<file path="src/rtl/reset_sequencer_if.sv">
// Interface for the reset sequencer: software restart request, per-channel ready
// handshake, per-channel reset outputs and status.
interface reset_sequencer_if #(
   parameter int NumOut = 3
);
   localparam int ChW = (NumOut > 1) ? $clog2(NumOut) : 1;

   logic              sw_reset_req;
   logic [NumOut-1:0] chan_ready;
   logic [NumOut-1:0] rst_out;
   logic              seq_done;
   logic              timeout_err;
   logic [ChW-1:0]    err_chan;

   modport master (
      input  sw_reset_req,
      input  chan_ready,
      output rst_out,
      output seq_done,
      output timeout_err,
      output err_chan
   );

   modport slave (
      output sw_reset_req,
      output chan_ready,
      input  rst_out,
      input  seq_done,
      input  timeout_err,
      input  err_chan
   );
endinterface

</file>
<file path="src/rtl/reset_sequencer.sv">
// Reset sequencer: synchronises reset_in, holds all channels in reset, then releases
// them one at a time with a fixed gap and an optional per-channel ready handshake.
module reset_sequencer #(
   parameter int              SyncDepth    = 2,
   parameter int              NumOut       = 3,
   parameter int              HoldCycles   = 16,
   parameter int              GapCycles    = 4,
   parameter logic [NumOut-1:0] ReadyMask  = '0,
   parameter int              ReadyTimeout = 1024,
   parameter bit              OutActiveLow = 1'b0
) (
   input logic               clk,
   input logic               reset_in,
   reset_sequencer_if.master bus
);
   localparam int ChW     = (NumOut > 1) ? $clog2(NumOut) : 1;
   localparam int MaxHg   = (HoldCycles > GapCycles) ? HoldCycles : GapCycles;
   localparam int MaxCnt  = (MaxHg > ReadyTimeout) ? MaxHg : ReadyTimeout;
   localparam int CntW    = (MaxCnt > 1) ? $clog2(MaxCnt) : 1;
   localparam bit UseTimeout = (ReadyTimeout > 0);

   localparam logic [CntW-1:0] HoldLast    = CntW'(HoldCycles - 1);
   localparam logic [CntW-1:0] GapLast     = CntW'(GapCycles - 1);
   localparam logic [CntW-1:0] TimeoutLast = CntW'(UseTimeout ? ReadyTimeout - 1 : 0);
   localparam logic [ChW-1:0]  LastChan    = ChW'(NumOut - 1);

   typedef enum logic [1:0] {ST_HOLD, ST_GAP, ST_WAIT, ST_DONE} state_t;

   (* ASYNC_REG = "TRUE", IOB = "FALSE" *) logic [SyncDepth-1:0] sync_reg;
   logic sync_out;

   state_t            state_reg, state_next;
   logic [CntW-1:0]   cnt_reg, cnt_next;
   logic [ChW-1:0]    chan_reg, chan_next;
   logic [NumOut-1:0] rel_reg, rel_next;
   logic              done_reg, done_next;
   logic              terr_reg, terr_next;
   logic [ChW-1:0]    echan_reg, echan_next;

   logic [ChW-1:0]    chan_inc;
   logic              mask_inc;
   logic              ready_cur;

   always_ff @(posedge clk or negedge reset_in) begin
      if (!reset_in) begin
         sync_reg <= '0;
      end else begin
         sync_reg <= {sync_reg[SyncDepth-2:0], 1'b1};
      end
   end

   assign sync_out = sync_reg[SyncDepth-1];

   always_ff @(posedge clk or negedge reset_in) begin
      if (!reset_in) begin
         state_reg <= ST_HOLD;
         cnt_reg   <= '0;
         chan_reg  <= '0;
         rel_reg   <= '0;
         done_reg  <= 1'b0;
         terr_reg  <= 1'b0;
         echan_reg <= '0;
      end else begin
         state_reg <= state_next;
         cnt_reg   <= cnt_next;
         chan_reg  <= chan_next;
         rel_reg   <= rel_next;
         done_reg  <= done_next;
         terr_reg  <= terr_next;
         echan_reg <= echan_next;
      end
   end

   always_comb begin
      state_next = state_reg;
      cnt_next   = cnt_reg;
      chan_next  = chan_reg;
      rel_next   = rel_reg;
      done_next  = done_reg;
      terr_next  = terr_reg;
      echan_next = echan_reg;
      chan_inc   = chan_reg + 1'b1;
      mask_inc   = 1'b0;
      ready_cur  = 1'b0;
      // Ready is only looked at for the channel currently being waited on.
      for (int i = 0; i < NumOut; i++) begin
         if (chan_inc == ChW'(i)) mask_inc = ReadyMask[i];
         if (chan_reg == ChW'(i)) ready_cur = bus.chan_ready[i];
      end

      if (bus.sw_reset_req) begin
         state_next = ST_HOLD;
         cnt_next   = '0;
         chan_next  = '0;
         rel_next   = '0;
         done_next  = 1'b0;
      end else begin
         case (state_reg)
            ST_HOLD: begin
               if (sync_out) begin
                  if (cnt_reg == HoldLast) begin
                     cnt_next    = '0;
                     chan_next   = '0;
                     rel_next[0] = 1'b1;
                     if (ReadyMask[0]) begin
                        state_next = ST_WAIT;
                     end else if (NumOut == 1) begin
                        state_next = ST_DONE;
                        done_next  = 1'b1;
                     end else begin
                        state_next = ST_GAP;
                     end
                  end else begin
                     cnt_next = cnt_reg + 1'b1;
                  end
               end
            end
            ST_GAP: begin
               if (cnt_reg == GapLast) begin
                  cnt_next  = '0;
                  chan_next = chan_inc;
                  for (int i = 0; i < NumOut; i++) begin
                     if (chan_inc == ChW'(i)) rel_next[i] = 1'b1;
                  end
                  if (mask_inc) begin
                     state_next = ST_WAIT;
                  end else if (chan_inc == LastChan) begin
                     state_next = ST_DONE;
                     done_next  = 1'b1;
                  end else begin
                     state_next = ST_GAP;
                  end
               end else begin
                  cnt_next = cnt_reg + 1'b1;
               end
            end
            ST_WAIT: begin
               if (ready_cur || (UseTimeout && cnt_reg == TimeoutLast)) begin
                  // A timeout is flagged and then treated exactly like ready.
                  if (!ready_cur) begin
                     terr_next  = 1'b1;
                     echan_next = chan_reg;
                  end
                  cnt_next = '0;
                  if (chan_reg == LastChan) begin
                     state_next = ST_DONE;
                     done_next  = 1'b1;
                  end else begin
                     state_next = ST_GAP;
                  end
               end else if (UseTimeout) begin
                  cnt_next = cnt_reg + 1'b1;
               end
            end
            default: begin
               state_next = ST_DONE;
            end
         endcase
      end
   end

   for (genvar gi = 0; gi < NumOut; gi++) begin : g_out
      assign bus.rst_out[gi] = OutActiveLow ? rel_reg[gi] : ~rel_reg[gi];
   end

   assign bus.seq_done    = done_reg;
   assign bus.timeout_err = terr_reg;
   assign bus.err_chan    = echan_reg;
endmodule

</file>
<file path="src/flat_wrapper.sv">
// flat-port wrapper written by rule: the top's interface ports become plain ports
module reset_sequencer_flat 
#(
   parameter int              SyncDepth    = 2,
   parameter int              NumOut       = 3,
   parameter int              HoldCycles   = 16,
   parameter int              GapCycles    = 4,
   parameter logic [NumOut-1:0] ReadyMask  = '0,
   parameter int              ReadyTimeout = 1024,
   parameter bit              OutActiveLow = 1'b0
)
  (clk, reset_in, bus_sw_reset_req, bus_chan_ready, bus_rst_out, bus_seq_done, bus_timeout_err, bus_err_chan);
  reset_sequencer_if #(.NumOut(NumOut)) bus_i ();
  input logic clk;
  input logic reset_in;
  input wire logic [$bits(bus_i.sw_reset_req)-1:0] bus_sw_reset_req;
  input wire logic [$bits(bus_i.chan_ready)-1:0] bus_chan_ready;
  output wire logic [$bits(bus_i.rst_out)-1:0] bus_rst_out;
  output wire logic [$bits(bus_i.seq_done)-1:0] bus_seq_done;
  output wire logic [$bits(bus_i.timeout_err)-1:0] bus_timeout_err;
  output wire logic [$bits(bus_i.err_chan)-1:0] bus_err_chan;
  assign bus_i.sw_reset_req = bus_sw_reset_req;
  assign bus_i.chan_ready = bus_chan_ready;
  assign bus_rst_out = bus_i.rst_out;
  assign bus_seq_done = bus_i.seq_done;
  assign bus_timeout_err = bus_i.timeout_err;
  assign bus_err_chan = bus_i.err_chan;
  reset_sequencer #(.SyncDepth(SyncDepth), .NumOut(NumOut), .HoldCycles(HoldCycles), .GapCycles(GapCycles), .ReadyMask(ReadyMask), .ReadyTimeout(ReadyTimeout), .OutActiveLow(OutActiveLow)) u_core (.clk(clk), .reset_in(reset_in), .bus(bus_i));
endmodule
</file>
<file path="config.mk">
export PLATFORM = ihp-sg13g2
export DESIGN_NAME = reset_sequencer_flat
export DESIGN_NICKNAME = d
export VERILOG_FILES = /design/src/rtl/reset_sequencer_if.sv /design/src/rtl/reset_sequencer.sv /design/src/flat_wrapper.sv
export SDC_FILE = /design/constraint.sdc
export NUM_CORES = 1
export LEC_CHECK = 0
export BUFFER_PORTS_ARGS = -buffer_cell sg13g2_buf_2
export CORE_MARGIN = 24
export CORE_UTILIZATION = 52
export CTS_CLUSTER_SIZE = 5
export DETAILED_ROUTE_END_ITERATION = 8
export PLACE_DENSITY = 0.75
export SLEW_MARGIN = 0
export SYNTH_ARGS = -nofsm -noshare
export SYNTH_HDL_FRONTEND = slang
export SYNTH_SLANG_ARGS = --single-unit
</file>
<file path="constraint.sdc">
create_clock -name clk -period 1.2 [get_ports clk]
set_input_delay 0.12 -clock clk [delete_from_list [all_inputs] [get_ports clk]]
set_output_delay 0.12 -clock clk [all_outputs]
set_load 0.1 [all_outputs]
</file>
Word-level counts from Yosys, hierarchy flattened:

Cells that the tools add are included.

* register bits after elaboration: 23
* input port bits: 6
* output and inout port bits: 7
* word-level logic and storage cells: 88

* add/subtract/negate cells: 2
* equal/unequal tests: 16
* multiplexer cells: 36
* bitwise logic cells: 5
* reductions and logical operators: 19

Operators by type and width (count)
* 10-bit 2-to-1 mux: 5
* 10-bit one-hot mux with 3 select lines: 1
* 2-bit 2-to-1 mux: 12
* 3-bit by 2-bit != test with 1-bit output (second input constant): 7
* 1-bit 2-to-1 mux: 12
* 4-bit AND reduction: 3
* 10-bit by 1-bit adder with 10-bit output (second input constant): 1
* 10-bit equality test (second input constant): 1
* 10-bit by 2-bit equality test with 1-bit output (second input constant): 1
* 10-bit by 4-bit equality test with 1-bit output (second input constant): 1
* 5-bit AND reduction: 2
* 2-bit nonzero test: 4
* 2-bit by 1-bit equality test with 1-bit output (second input constant): 3
* 2-bit equality test (second input constant): 3
* 2-bit zero test: 3
* 3-bit 2-to-1 mux: 2
* 2-bit one-hot mux with 3 select lines: 1
* 3-bit AND reduction: 2
* 3-bit nonzero test: 2
* 1-bit NOT: 5
* 1-bit one-hot mux with 2 select lines: 2
* 2-bit one-hot mux with 2 select lines: 1
* 4-bit nonzero test: 1
* 2-bit by 1-bit adder with 2-bit output (second input constant): 1
* other kinds (2): 2

Depth between registers and ports, before layout:

* depth after elaboration: 8
* mapped depth: 7
* gate-level depth less buffers: 5

Worst setup path after synthesis:

Ideal clock, no wire load.

* kind: register -> register
* start point: register u_core.cnt_reg[2]
* end point: register u_core.cnt_reg[0]
* setup time: 119 ps
* arrival: 1009 ps
* required time: 1081 ps
* path slack: 72 ps
* stages on the path, launching flop included: 7
* buffers on the path: 1
* period minus slack after synthesis: 1128 ps
* cells stage by stage: dfrbpq_1 nand4_1 or4_1 a22oi_1 buf_4 nor3_2 a21o_1

* word-level cells in the longest chain between the ends: 5
* elaborated cells between the ends (all ways): 10
* those cells by class: eq/ne: 3; mux: 6; reduce/logical: 1

RTL lines
* start: declaration: RTL line reset_sequencer.sv:33 `logic [CntW-1:0] cnt_reg, cnt_next;`
* start signal: assignment: RTL line reset_sequencer.sv:65 `cnt_reg <= cnt_next;`
* 10-bit by 4-bit equality test with 1-bit output or 10-bit equality test (tied branches): RTL line reset_sequencer.sv:101, reset_sequencer.sv:138
* 10-bit 2-to-1 mux or 1-bit logical OR (tied branches): RTL line reset_sequencer.sv:101, reset_sequencer.sv:138
* 10-bit 2-to-1 mux, on equally long branches: RTL line reset_sequencer.sv:100, reset_sequencer.sv:138
* 10-bit one-hot mux with 3 select lines (*): RTL line reset_sequencer.sv:98 `case (state_reg)`
* 10-bit 2-to-1 mux (*): RTL line reset_sequencer.sv:91 `if (bus.sw_reset_req) begin`

Every way passes the cells marked *; elsewhere a longest branch is shown, timed or not. The select of a mux whose other input is x is not followed.
A chain may end at the register's enable or synchronous reset.

Worst setup path in the final report:

* start point: register u_core.cnt_reg[4]
* end point: register u_core.chan_reg[0]

* word-level cells in the longest chain between the ends: 3
* elaborated cells between the ends (all ways): 5
* those cells by class: eq/ne: 4; reduce/logical: 1

RTL lines
* 10-bit by 4-bit equality test with 1-bit output or 10-bit by 2-bit equality test with 1-bit output (tied branches): RTL line reset_sequencer.sv:101, reset_sequencer.sv:119
* 3-bit by 2-bit != test with 1-bit output (no source line)
* 4-bit AND reduction (no source line) (*)
* end signal: assignment: RTL line reset_sequencer.sv:66 `chan_reg <= chan_next;`
* end: declaration: RTL line reset_sequencer.sv:34 `logic [ChW-1:0] chan_reg, chan_next;`

Every way passes the cells marked *; elsewhere a longest branch is shown, timed or not.

==> flow_metrics.tcl <==
set metrics [dict create \
    clock_latency_ns 0.20 \
    use_metal3_pct 6.66 \
    synthesis.area_um2 2290 \
    seq_area_frac_synth_pct 49.2 \
    outcome "completed" \
    metal2_length_mm 2.13 \
    synthCells 142 \
    cpMostUsedCell "or4_1" \
    metal4_wirelength_um 106 \
    arrival_ns 1.21 \
    finalPower_mw 1.41 \
    holdBufCountCts 0 \
    initial_utilization_pct 57.2 \
    seq_area_um2 1130 \
    ctsHtreeMaxLevel 2 \
    synth_top_area_share_pct 49.2 \
    placement.io_buffers 12 \
    rr_worst_depth 5 \
    via_count 1101 \
    die_w_um 114 \
    n_fill_cell 196 \
    std_cell_rows 16 \
    multi_input_area_um2 1040 \
    cts_tree "built" \
    ioPinCount 13 \
    drive_gt1_share_pct 13.2 \
    core_area_um2 4010 \
    die_area_um2 13100 \
    min_from "bus_sw_reset_req" \
    hpwl_mm 3.01 \
    ant_nets 0 \
    clockRootBuffer "buf_2" \
    clkPwrFrac_pct 17.2 \
    synth_area_leaders "dfrbpq_1 49%, a21oi_1 5.5%, nor2_1 3.5%, mux2_1 3.2%, nor3_1 3.2%" \
    setup.worst_path.end_class "register" \
    drt_iter0_drc 95 \
    worst_slew_pin_slew_ns 0.223 \
    clkSlewWorstSetupHoldPaths_ns 0.07 \
    setup_slack_ns 0.0727 \
    antenna_found_initial 0 \
    syn_area_per_cell_um2 16.1 \
    setup-violations-final 0 \
    dr.pass1.iters 4 \
    wl_per_cell_um 21.6 \
    maxSlewViolCount 0 \
    final_core_util_pct 65.2 \
    crit_chain "or4_1 > or4_1 > a21oi_2 > mux2_1 > nor2_1" \
    hold_depth 2 \
    power_frac_seq_pct 75.4 \
    numCtsBuffers 5 \
    n_tap_cell 0 \
    synth_top_area_cell "dfrbpq_1" \
    yosysMostFrequentCell "dfrbpq_1" \
    synth.top_cells.by_count "23 x dfrbpq_1, 14 x a21oi_1, 11 x inv_1, 11 x nor2_1, 9 x nand2_1" \
    comb_power_share_pct 7.4 \
    drc_errors 0 \
    min_path_type "in -> reg" \
    period_share_pct 93.9 \
    track_usage_pct 4.51 \
    power.internal_mw 1.18 \
    route.metal3.wl_mm 1.70 \
    grt_pass1_vias 1173 \
    drv_fanout 0 \
    finalWeightedCongestion 0.486 \
    finalNetCount 189 \
    reg2reg_to "u_core.chan_reg[0]" \
    crit_start "u_core.cnt_reg[4]" \
    grt_max_degree 9 \
    r2r-start "u_core.cnt_reg[4]" \
    powerDensity_nw_per_um2 540 \
    startpoint_type "register" \
    power_leakage_nw 98.8 \
    maxCapViolations 0 \
    grt.overflow.total 0 \
    slew-limit-headroom_pct 91.1 \
    use_metal4_pct 0 \
    worst-setup-path-type "reg -> reg" \
    metal2_usage_pct 12.0 \
    clk_path_buf_depth 2 \
    vias_per_cell 6.05 \
    vdd_drop_max_mv 4.09 \
    setup_tns_ns 0 \
    largest_register_ffs 10 \
    post-place-ws_ns 0.0102 \
    min_to "u_core.state_reg[0]" \
    clock.fmax_ghz 0.887 \
    area_delta_synth_final_pct 14.0 \
    swShare_pct 16.3 \
    die_y_um 114 \
    cp_data_required_time_ns 1.28 \
    slowest_delay_ns 0.22 \
    syn_nets 148 \
    ys_ff_latch 23 \
    routed_wl_mm 3.93 \
    fin_skew_ns 0.00401 \
    period_minus_slack_ns 1.13 \
    r2r_slack_ns 0.07 \
    ys.flop_type "dfrbpq_1" \
    cts.sinks 23 \
    finalHoldViolCount 0 \
    synth_warnings 1 \
    grt_busiest_layer "Metal2" \
    antenna_cells 0 \
    netlist-cell-type-count 28 \
    slowest_stage "or4_1" \
    critPathMaxFanout 4 \
    grt_pass1_wl_mm 6.60 \
    p_switching_mw 0.229 \
    grt_setup_unrepaired "true" \
]
==> worst max-delay path, delay by kind of cell, from the launching register on <==
kind,cells,cell delay [ns]
and+or+nand+nor,3,0.51
DFF,1,0.21
muxes,1,0.18
AOI/OAI and AO/OA,1,0.10
==> power groups by stage <==
stage | registers (mW) | logic, mW | clock network [mW]
after global routing | 1.06 | 0.117 | 0.283
after floorplan | 1.09 | 0.0488 | 0
after detailed placement | 1.08 | 0.103 | 0
after global placement | 1.08 | 0.0971 | 0
final | 1.06 | 0.105 | 0.243
after CTS | 1.06 | 0.104 | 0.251
==> layout by cell type, fill, tap and decap left out, types with 5 or more instances in the layout <==
cell type,netlist,routed
nor3_1,8,8
dfrbpq_1,23,20
inv_1,11,12
buf_2,1,17
buf_1,1,25
nand4_1,5,5
nand2b_1,5,5
o21ai_1,6,6
nor2b_1,5,5
nand3_1,7,7
a21oi_1,14,13
nor2_1,11,11
nand2_1,9,9
==> per-layer routing <==
metal | up-vias | share of wire, %
Metal5 | - | 0
Metal4 | 0 | 2.7
Metal3 | 18 | 43
Metal2 | 491 | 54
Metal1 | 592 | -
==> kinds of logic after synthesis <==
logic type      Yosys count  share of synthesized area [%]
other cells               1                          0.317
xor+xnor                  6                           3.80
buf+inv                  16                           5.23
flops                    23                           49.2
compound gates           27                           11.7
simple gates             65                           26.6
mux                       4                           3.17
==> worst max path at each step <==
stage | cells after the start | to | slack, ns
after CTS | 5 | u_core.cnt_reg[2] | 0.02
after floorplan | 6 | u_core.cnt_reg[0] | 0.07
final | 5 | u_core.chan_reg[0] | 0.07
after global placement | 5 | u_core.chan_reg[0] | 0.05
after detailed placement | 5 | u_core.chan_reg[0] | 0.01
after global routing | 5 | u_core.chan_reg[0] | -0.008
==> through the flow <==
step	area, um2	hold WS [ns]	std cells
floorplan	2290	0.184	142
global placement	2490	0.187	169
detailed placement	2490	0.188	169
CTS	2550	0.100	175
global route	2610	0.0975	182
finish	2610	0.108	182
==> area by class of cell <==
cell class	count	share of cell area, %
flip-flops and latches	23	43.3
clock inverters	1	0.208
multi-input cells	102	39.9
repair buffers	39	12.2
clock buffers	5	1.74
inverters	11	2.29
tie cells	1	0.278
==> what timing repair did <==
action | 4_1_cts | 5_1_grt
gates resized for setup | 1 | 3
setup endpoints to repair | 3 | 11
pin swaps | 0 | 3
setup buffers | 0 | 7
Note: power is estimated with default switching activity, not from simulation.
